--- src/rtl/sc_sat_counter.sv ---
// Saturating up-counter with synchronous reset and clear; clear wins over increment.
module sc_sat_counter #(
  parameter int W = 16
) (
  input  logic         CLK,
  input  logic         RST,
  input  logic         CLR,
  input  logic         INC,
  output logic [W-1:0] Q
);

  // NOTE: sequential state uses non-blocking assignments so every register samples pre-edge values.
  always_ff @(posedge CLK) begin
    if (RST || CLR) begin
      Q <= '0;
    end else if (INC && (Q != '1)) begin
      Q <= Q + 1'b1;
    end
  end

endmodule

--- config.mk ---
export PLATFORM = ihp-sg13g2
export DESIGN_NAME = sc_sat_counter
export DESIGN_NICKNAME = d
export VERILOG_FILES = /design/src/rtl/sc_sat_counter.sv
export SDC_FILE = /design/constraint.sdc
export NUM_CORES = 1
export LEC_CHECK = 0
export BUFFER_PORTS_ARGS = -buffer_cell sg13g2_buf_2
export CORE_AREA = 22 22 85 88
export DETAILED_ROUTE_END_ITERATION = 8
export DIE_AREA = 0 0 107 110
export SLEW_MARGIN = 20
export SYNTH_ARGS = -nofsm -noshare
export SYNTH_HDL_FRONTEND = slang
export SYNTH_SLANG_ARGS = --single-unit
--- constraint.sdc ---
create_clock -name CLK -period 2.9 [get_ports CLK]
set_input_delay 0.145 -clock CLK [delete_from_list [all_inputs] [get_ports CLK]]
set_output_delay 0.145 -clock CLK [all_outputs]
set_load 0.005 [all_outputs]
# --- Yosys cells after proc, flatten, opt, wreduce, memory -nomap -nowiden ---
# Index checks and enable logic that the tools add are counted.
classes:
  n_addsub: 1
  eq_ne: 1
  n_reduce_logical: 2
ops:
  columns: ["op", "n"]
  rows:
  - ["adder 16 x 1 -> 16 bit (second input constant)", 1]
  - ["!= test 16 bit (second input constant)", 1]
  - ["logical AND 1 bit", 1]
  - ["logical OR 1 bit", 1]
word_totals:
  regBits: 16

# --- Logic depth before layout (Yosys ltp) ---
# Gate-level depths: netlist of run 1.
depth:
  word_depth: 2
  depth_mapped: 5
  mapped_depth_nobuf: 4

# --- Worst setup path after synthesis of run 1 ---
# OpenSTA, ideal clock, no wires.
synth_timing:
  kind: "flip-flop to flip-flop"
  start: "register Q[4]"
  end: "register Q[9]"
  arrival_time_ns: 0.974
  required_ns: 2.778
  setup_slack_ns: 1.804
  stages_incl_launch_ff: 6
  synth_period_minus_slack_ns: 1.096
  path_cell_list: "dfrbpq_1 nand4_1 or3_1 buf_4 nor3_2 mux2_1"
synth_between:
  elab_chain_len: 2
  elab_cells_between_ends: 3
  cone_classes: "add/sub (1); eq/ne (1); reduce/logical (1)"
synth_rtl:
  columns: ["item", "line_no", "text"]
  rows:
  - ["start, declared", "9", "output logic [W-1:0] Q"]
  - ["start signal, assigned", "17", "Q <= Q + 1'b1;"]
  - ["branches (longest 2 deep; another with adder 16 x 1 -> 16 bit)", null, null]
# Parallel ways; which one is timed is not known.
# A chain may end at the register's enable or synchronous reset.

# --- Final worst setup path of run 1 ---
layout_timing:
  start: "register Q[3]"
  end: "register Q[10]"
# Same word-level chain as after synthesis.

==> results.sh, run 1 <==
export IMPL_total_of_hold_buffers_inserted_after_clock_tree_synthesis=0
export IMPL_starting_density_of_the_core_pct=39.6
export IMPL_mostFrequentLayoutCell="buf_2"
export IMPL_number_of_diodes_added_for_antenna_fixing=0
export IMPL_hpwlAfterDp_um=2280
export IMPL_portBuffers=19
export IMPL_grt_max_degree=9
export IMPL_largest_register_ffs=16
export IMPL_tritoncts_num_buffers=5
export IMPL_dp_slack_ps=1700
export IMPL_synth_sequential_area_ratio_pct=48.9
export IMPL_hold_viol=0
export IMPL_rr_startpoint="Q[3]"
export IMPL_synth_main_ff_cell="dfrbpq_1"
export IMPL_track_usage_pct=3.69
export IMPL_floorplan_die_area_sq_mm=0.0118
export IMPL_cts_root_buf="buf_2"
export IMPL_ff2ff_path_depth=4
export IMPL_fin_tns_setup_ps=0
export IMPL_regMostFlops="Q"
export IMPL_postSynthRegisterBits=16
export IMPL_worstSkewPairLatency_ps=180
export IMPL_num_io_pins=20
export IMPL_cts_reportedPaths_clkPinSlew_ps=50
export IMPL_antenna_left=0
export IMPL_postCtsSetupBuffers=0
export IMPL_maxSlewHeadroom_pct=87.4
export IMPL_fanout_violations=0
export IMPL_htreeDepth=2
export IMPL_synth_warnings=1
export IMPL_gp_congestion=0.476
export IMPL_synth_top_cell_area_share_pct=48.9
export IMPL_fin_worst_skew_ps=4.88
export IMPL_finalCoreUtilization_pct=47.2
export IMPL_power_density_mw_per_mm2=204
export IMPL_netlist_area_sq_mm=0.00160
export IMPL_route_detailed_vias_per_inst=5.67
export IMPL_synth_largest_area_cell="dfrbpq_1"
export IMPL_critPathLaunchType="flop"
export IMPL_fp_dieW_um=107
export IMPL_worst_setup_path_startpoint="Q[3]"
export IMPL_detail_route_drc_violations=0
export IMPL_synthCells=98
export IMPL_drv_cap=0
export IMPL_post_synth_num_cell_types=24
export IMPL_final_net_count=141
export IMPL_synthesis_area_per_instance_sq_um=16.3
export IMPL_status="complete, no violations"
export IMPL_core_region_area_sq_mm=0.00404
export IMPL_static_leakage_power_nw=137
export IMPL_timing_critical_path_fanout_max=6
export IMPL_worstSetupEndpointType="flop"
export IMPL_setup_violations_final=0
export IMPL_shortest_period_the_worst_path_allows_ps=1230
export IMPL_setup_worst_path_end="Q[10]"
export IMPL_total_power_w=0.000390
export IMPL_area_growth_synth_to_final_pct=19.0
export IMPL_avgRoutedWirePerCell_um=21.8
export IMPL_wl_um=2950
export IMPL_tritoncts="built"
export IMPL_clock_sinks=16
export IMPL_floorplan_die_height_um=110
export IMPL_final_number_of_max_transition_violations=0
export IMPL_grt_antenna_before_repair=0
export IMPL_r2r_setup_slk_ps=1670
export IMPL_first_iter_violations=57
export IMPL_fmax_mhz=811
export IMPL_cp_data_required_time_ps=2960
export IMPL_critPathKind="flop to flop"
export IMPL_post_route_worst_setup_slack_ps=1670
export IMPL_grt_setup_unrepaired="no"
export IMPL_vias=765
export IMPL_final_cell_mix="buf_2, dfrbpq_1, tiehi"
export IMPL_tightest_slew_ps=315
export IMPL_r2r_end="Q[10]"
export IMPL_drive_gt1_share_pct=21.5
export IMPL_netlist_top_cells_area="dfrbpq_1, a21oi_1, nor2_1, o21ai_1, nor3_1"
export IMPL_tap_cells=0
export IMPL_first_global_vias=753
export IMPL_layoutNonFillerInstCount=135
export IMPL_numPlacedInstances=130
export IMPL_largestRegisters="Q x16"
export IMPL_grt_pass1_wl_um=4540
export IMPL_critPathArrivalTime_ps=1290
export IMPL_cts_root_to_sink_buffers=2
export IMPL_floorplan_rows=17
export IMPL_grt_ovfl_total=0
export IMPL_ir_drop_uv=837
export IMPL_min_period_over_period_pct=42.5
export IMPL_cts_resized=0
export IMPL_timing_hold_worst_class="input pin to flop"
export IMPL_detail_route_first_pass_iterations=4
-- per-stage QoR --
stage / area (sq um) / hold WS (ps)
after floorplan: 1710 / 275
after global placement: 1860 / 311
after detailed placement: 1860 / 305
after CTS: 1910 / 184
after global routing: 1910 / 193
final: 1910 / 199
-- report_power, final --
group | total, W | switching [W] | internal, W
registers | 0.000299 | 0.000000749 | 0.000298
logic | 0.00000930 | 0.00000664 | 0.00000265
clock network | 0.0000817 | 0.0000475 | 0.0000340
-- layout make-up --
class / count / area (sq um)
clock buffers: 5 / 45.4
repair buffers: 20 / 180
fillers: 253 / 2130
inverters: 4 / 21.8
multi-input cells: 74 / 760
tie cells: 16 / 116
flip-flops and latches: 16 / 784
-- cells by family after synthesis --
family,count (synthesis),share of synthesized area (%)
DFF,16,48.9
buffers and inverters,7,3.17
other,1,0.453
muxes,3,3.40
and+or+nand+nor,53,33.9
AOI/OAI and AO/OA,18,10.2
-- worst max-delay path, stage by stage (launching register included) --
cell,delay [ps]
dfrbpq_1,240
nand4_1,320
or3_1,290
or4_1,210
o21ai_1,50
-- metal layers --
layer   vias to the layer above  GRT usage (%)  wire (um)
Metal1                      423              -          -
Metal2                      334           9.27       1620
Metal3                        8           5.86       1280
Metal4                        0              0         44
Metal5                        -              0          0
-- synthesized netlist by cell type (3+ instances only) --
cell type  count
and4_1         4
nand3_1        3
mux2_1         3
nor3_1         7
nor2_1        10
and2_1         4
a21oi_1       10
nand4_1        5
nor2b_1        3
nand2_1        6
inv_1          4
o21ai_1        8
dfrbpq_1      16
-- how the worst min path moves through the flow --
stage | to | startpoint | slack, ps | cells after the start
floorplan | Q[0] | INC | 280 | 2
global placement | Q[6] | Q[6] | 310 | 2
global route | Q[0] | INC | 190 | 3
CTS | Q[0] | INC | 180 | 3
finish | Q[0] | INC | 200 | 3
detailed placement | Q[6] | Q[6] | 310 | 2
No activity file was read; power rests on OpenSTA's default activity.
==> run 2, diff against run 1 <==
==> constraint.sdc (replaced) <==
create_clock -name CLK -period 1.2 [get_ports CLK]
set_input_delay 0.06 -clock CLK [delete_from_list [all_inputs] [get_ports CLK]]
set_output_delay 0.06 -clock CLK [all_outputs]
set_load 0.005 [all_outputs]
==> run 2 against run 1 <==
Effect of this change:
- fmax increased by 10%
- core utilization is 3.3 points higher
- die area is the same
- register-to-register slack worse by 1600 ps
- count of clock-buffer cells in the layout did not move
- via count rose by 8.4%
- setup slack got worse by 1600 ps
- total power rose by 140%
- critical endpoint is now Q[14]
- highest routed layer unchanged
==> results.sh, run 2 (same netlist as run 1, synthesis figures left out) <==
export IMPL_starting_density_of_the_core_pct=39.6
export IMPL_maxSlewHeadroom_pct=88.6
export IMPL_portBuffers=19
export IMPL_crit_slowest_cell="nor4_2"
export IMPL_static_leakage_power_nw=129
export IMPL_critPathKind="flop to flop"
export IMPL_antenna_left=0
export IMPL_track_usage_pct=4.05
export IMPL_worstSkewPairLatency_ps=190
export IMPL_seq_power_share_pct=76.1
export IMPL_grt_ovfl_total=0
export IMPL_critPathLaunchType="flop"
export IMPL_area_growth_synth_to_final_pct=27.3
export IMPL_netSwitchingFraction_pct=14.6
export IMPL_route_layer_metal2_wl_um=1820
export IMPL_setup_violations_final=0
export IMPL_gp_congestion=0.477
export IMPL_number_of_diodes_added_for_antenna_fixing=0
export IMPL_final_cell_mix="buf_2, dfrbpq_1, tiehi"
export IMPL_power_density_mw_per_mm2=465
export IMPL_cp_data_required_time_ps=1270
export IMPL_layoutNonFillerInstCount=151
export IMPL_num_io_pins=20
export IMPL_timing_hold_worst_class="input pin to flop"
export IMPL_fanout_violations=0
export IMPL_final_number_of_max_transition_violations=0
export IMPL_wl_um=3190
export IMPL_min_period_over_period_pct=93.3
export IMPL_hpwlAfterDp_um=2480
export IMPL_first_global_vias=814
export IMPL_final_net_count=157
export IMPL_vias=829
export IMPL_placedInstanceArea_sq_mm=0.00196
export IMPL_largestRegisters="Q x16"
export IMPL_shortest_period_the_worst_path_allows_ps=1120
export IMPL_fmax_mhz=893
export IMPL_metal3_length_um=1310
export IMPL_clock_sinks=16
export IMPL_grt_pass1_wl_um=5000
export IMPL_worst_hold_path_num_cells=3
export IMPL_max_stage_delay_ps=260
export IMPL_drive_gt1_share_pct=21.2
export IMPL_fin_worst_skew_ps=8.57
export IMPL_core_region_area_sq_mm=0.00404
export IMPL_tritoncts_num_buffers=5
export IMPL_metal4_length_um=54
export IMPL_avgRoutedWirePerCell_um=21.1
export IMPL_combinationalPowerShare_pct=2.6
export IMPL_total_power_w=0.000948
export IMPL_route_detailed_vias_per_inst=5.49
export IMPL_worstSetupEndpointType="flop"
export IMPL_p_clk_share_pct=21.3
export IMPL_cts_root_buf="buf_2"
export IMPL_grt_max_degree=8
export IMPL_p_sw_w=0.000138
export IMPL_tap_cells=0
export IMPL_largest_register_ffs=16
export IMPL_regMostFlops="Q"
export IMPL_first_iter_violations=62
export IMPL_crit_path_cell_trace="nand4_1, buf_1, nor4_2, and4_1, nor3_1"
export IMPL_critPathArrivalTime_ps=1190
export IMPL_tightest_slew_ps=285
export IMPL_htreeDepth=2
export IMPL_fp_dieW_um=107
export IMPL_p_int_w=0.000809
export IMPL_floorplan_die_area_sq_mm=0.0118
export IMPL_hold_viol=0
export IMPL_finish_instance_area_sq_mm=0.00204
export IMPL_ff2ff_path_depth=5
export IMPL_tritoncts="built"
export IMPL_grt_antenna_before_repair=0
export IMPL_detail_route_drc_violations=0
export IMPL_cts_reportedPaths_clkPinSlew_ps=60
export IMPL_drv_cap=0
export IMPL_detail_route_first_pass_iterations=4
export IMPL_numPlacedInstances=144
export IMPL_floorplan_rows=17
export IMPL_timing_critical_path_fanout_max=6
export IMPL_ir_drop_uv=2780
export IMPL_mostFrequentLayoutCell="buf_2"
export IMPL_cts_root_to_sink_buffers=2
export IMPL_total_of_hold_buffers_inserted_after_clock_tree_synthesis=0
export IMPL_floorplan_die_height_um=110
export IMPL_status="complete, no violations"
## run 2: cell types whose count changed in the layout (fill, tap and decap cells not counted), sizes merged
cell | before | now
buf | 25 | 41
## run 2: path summary, 6_finish.rpt
| check | slack (ps) | end | from |
|---|---|---|---|
| worst max-delay path | 80 | Q[14] | Q[5] |
| worst min-delay path | 120 | Q[0] | INC |
| worst max register to register | 80 | Q[14] | Q[5] |
| worst min register to register | 330 | Q[6] | Q[6] |
## run 2: cell type report
class                           instances  area (sq um)
Clock buffer                            5          45.4
Timing Repair Buffer                   36           305
Multi-Input combinational cell         74           767
Tie cell                               16           116
Sequential cell                        16           784
Fill cell                             252          2000
Inverter                                4          21.8
## run 2: worst max-delay path: cells and delay by family (launching register included)
| kind | cells | cell delay, ps |
|---|---|---|
| AND/OR/NAND/NOR | 4 | 600 |
| flip-flops | 1 | 240 |
| buffers and inverters | 1 | 150 |
## run 2: per-layer routing
layer   share of wire, %  vias up  global-route usage [%]
Metal1                 -      455                       -
Metal3                41       17                    6.18
Metal5                 0        -                       0
Metal4               1.7        0                       0
Metal2                57      357                    10.5
## run 2: power by group through the flow
stage | clock [W] | sequential, W | combinational, W
finish | 0.000202 | 0.000721 | 0.0000249
global placement | 0 | 0.000732 | 0.0000239
detailed placement | 0 | 0.000732 | 0.0000243
CTS | 0.000207 | 0.000720 | 0.0000243
floorplan | 0 | 0.000732 | 0.0000126
global route | 0.000227 | 0.000719 | 0.0000289
## run 2: stage by stage
stage / TNS, ps / hold slack (ps) / worst slack (ps) / util, %
2_1_floorplan: 0 / 190 / 104 / -
3_3_place_gp: 0 / 302 / 100 / 48.6
3_5_place_dp: 0 / 303 / 98.1 / 48.6
4_1_cts: 0 / 113 / 73.9 / 49.7
5_1_grt: -17.0 / 116 / -17.0 / 50.5
6_report: 0 / 119 / 80.2 / 50.5
## run 2: timing repair
action	4_1_cts	5_1_grt
resized for setup	0	1
setup buffers	0	2
setup endpoints to repair	0	4
==> run 3, diff against run 2 <==
--- a/config.mk
+++ b/config.mk
@@ -9,6 +9,7 @@
 export CORE_AREA = 22 22 85 88
 export DETAILED_ROUTE_END_ITERATION = 8
 export DIE_AREA = 0 0 107 110
+export GPL_TIMING_DRIVEN = 0
 export SLEW_MARGIN = 20
 export SYNTH_ARGS = -nofsm -noshare
 export SYNTH_HDL_FRONTEND = slang
==> constraint.sdc (replaced) <==
create_clock -name CLK -period 1.2 [get_ports CLK]
set_input_delay 0.06 -clock CLK [delete_from_list [all_inputs] [get_ports CLK]]
set_output_delay 0.06 -clock CLK [all_outputs]
set_load 0.1 [all_outputs]
==> run 3 against run 2 <==
Effect of this change:
- highest routed layer unchanged
- register-to-register slack is essentially flat
- first-iteration DRC count decreased by 8.1%
- via count decreased by 5.5%
- sequential power grew 0.6%
- clock power is 2% lower
- setup slack better by 14 ps
- design area shrank 2.5%
==> results.sh, run 3 (same netlist as run 1, synthesis figures left out) <==
export IMPL_status="complete, no violations"
export IMPL_finish_instance_area_sq_mm=0.00199
export IMPL_power_density_mw_per_mm2=479
export IMPL_maxSlewHeadroom_pct=87.3
export IMPL_fin_tns_setup_ps=0
export IMPL_fmax_mhz=905
export IMPL_worstSkewPairLatency_ps=190
export IMPL_rr_startpoint="Q[1]"
export IMPL_tritoncts_num_buffers=5
export IMPL_tritoncts="built"
export IMPL_hpwlAfterDp_um=2290
export IMPL_vias=783
export IMPL_finalCoreUtilization_pct=49.2
export IMPL_core_region_area_sq_mm=0.00404
export IMPL_portBuffers=19
export IMPL_mostFrequentLayoutCell="buf_2"
export IMPL_grt_pass1_wl_um=4840
export IMPL_cts_root_buf="buf_2"
export IMPL_crit_path_cell_trace="nand4_1, or3_1, buf_4, nor3_2, mux2_1"
export IMPL_grt_ovfl_total=0
export IMPL_fanout_violations=0
export IMPL_regMostFlops="Q"
export IMPL_cts_resized=0
export IMPL_first_iter_violations=57
export IMPL_fp_dieW_um=107
export IMPL_worstSetupEndpointType="flop"
export IMPL_r2r_setup_slk_ps=90
export IMPL_hold_viol=0
export IMPL_cts_root_to_sink_buffers=2
export IMPL_final_number_of_max_transition_violations=0
export IMPL_wl_um=2990
export IMPL_clock_sinks=16
export IMPL_ff2ff_path_depth=5
export IMPL_num_io_pins=20
export IMPL_worst_hold_path_num_cells=3
export IMPL_avgRoutedWirePerCell_um=21.3
export IMPL_critPathLaunchType="flop"
export IMPL_grt_setup_unrepaired="no"
export IMPL_track_usage_pct=3.95
export IMPL_antenna_left=0
export IMPL_timing_hold_worst_start="INC"
export IMPL_largest_register_ffs=16
export IMPL_first_global_vias=784
export IMPL_final_net_count=146
export IMPL_tap_cells=0
export IMPL_cts_reportedPaths_clkPinSlew_ps=50
export IMPL_route_detailed_vias_per_inst=5.59
export IMPL_static_leakage_power_nw=132
export IMPL_floorplan_rows=17
export IMPL_dp_slack_ps=10.0
export IMPL_timing_hold_worst_endpoint="Q[0]"
export IMPL_final_cell_mix="buf_2, dfrbpq_2, tiehi"
export IMPL_detail_route_drc_violations=0
export IMPL_largestRegisters="Q x16"
export IMPL_fin_worst_skew_ps=7.11
export IMPL_min_period_over_period_pct=92.1
export IMPL_floorplan_die_area_sq_mm=0.0118
export IMPL_placedInstanceArea_sq_mm=0.00192
export IMPL_cp_data_required_time_ps=1280
export IMPL_timing_critical_path_fanout_max=6
export IMPL_max_stage_delay_ps=240
export IMPL_crit_slowest_cell="nand4_1"
export IMPL_timing_hold_worst_class="input pin to flop"
export IMPL_htreeDepth=2
export IMPL_critPathArrivalTime_ps=1180
export IMPL_area_growth_synth_to_final_pct=24.1
export IMPL_detail_route_first_pass_iterations=4
export IMPL_post_route_worst_setup_slack_ps=94.7
export IMPL_floorplan_die_height_um=110
export IMPL_tightest_slew_ps=319
export IMPL_starting_density_of_the_core_pct=39.6
export IMPL_drv_cap=0
export IMPL_r2r_end="Q[9]"
export IMPL_number_of_diodes_added_for_antenna_fixing=0
export IMPL_drive_gt1_share_pct=34.3
export IMPL_grt_antenna_before_repair=0
export IMPL_grt_max_degree=9
export IMPL_gp_congestion=0.476
export IMPL_shortest_period_the_worst_path_allows_ps=1110
export IMPL_ir_drop_uv=2900
export IMPL_critPathKind="flop to flop"
export IMPL_setup_violations_final=0
## run 3: cell count changes in the layout (fill, tap and decap cells not counted)
cell,delta
dfrbpq_1,-16
nor3_2,-1
buf_4,+1
nor3_1,+1
buf_1,-12
dfrbpq_2,+16
## run 3: stage by stage
step	total power, W	cells	hold slack, ps
floorplan	0.000755	113	190
global placement	0.000765	132	293
detailed placement	0.000766	133	297
CTS	0.000961	139	104
global route	0.000981	140	115
finish	0.000953	140	112
## run 3: report_power, final
part / switching (W) / internal (W) / total, W
sequential: 0.00000189 / 0.000724 / 0.000725
clock: 0.000114 / 0.0000822 / 0.000197
combinational: 0.0000237 / 0.00000700 / 0.0000307
total: 0.000140 / 0.000813 / 0.000953
## run 3: worst max path at each step
stage / start / to / slack (ps) / cells past startpoint
after global placement: Q[4] / Q[9] / 20 / 5
after CTS: Q[13] / Q[4] / 30 / 4
after detailed placement: Q[4] / Q[4] / 10 / 4
after global routing: Q[1] / Q[11] / 20 / 4
final: Q[1] / Q[9] / 90 / 5
after floorplan: Q[3] / Q[9] / -60 / 5
## run 3: layer usage
layer   track usage, %  vias to the layer above  wire length (um)  share of wire [%]
Metal1               -                      433                 -                  -
Metal2            10.7                      342              1740                 58
Metal3            5.70                        8              1200                 40
Metal4               0                        0                46                1.5
Metal5               0                        -                 0                  0
## run 3: what timing repair did
item / in CTS / in global routing
hold buffers: 0 / 0
endpoints found under the hold margin: 0 / 0
pin swaps: 2 / 1
setup buffers: 1 / 1
setup endpoints to repair: 1 / 2
## run 3: area by class of cell
| class | count | area (sq um) |
|---|---|---|
| Fill cell | 259 | 2050 |
| Sequential cell | 16 | 813 |
| Multi-Input combinational cell | 74 | 760 |
| Timing Repair Buffer | 22 | 203 |
| Tie cell | 16 | 116 |
| Clock buffer | 5 | 45.4 |
| Buffer | 3 | 29.0 |
| Inverter | 4 | 21.8 |
## run 3: critical path, delay by kind of cell (launching register included)
family,cells,cell delay [ps]
buf+inv,1,90
flops,1,220
mux,1,170
simple gates,3,520
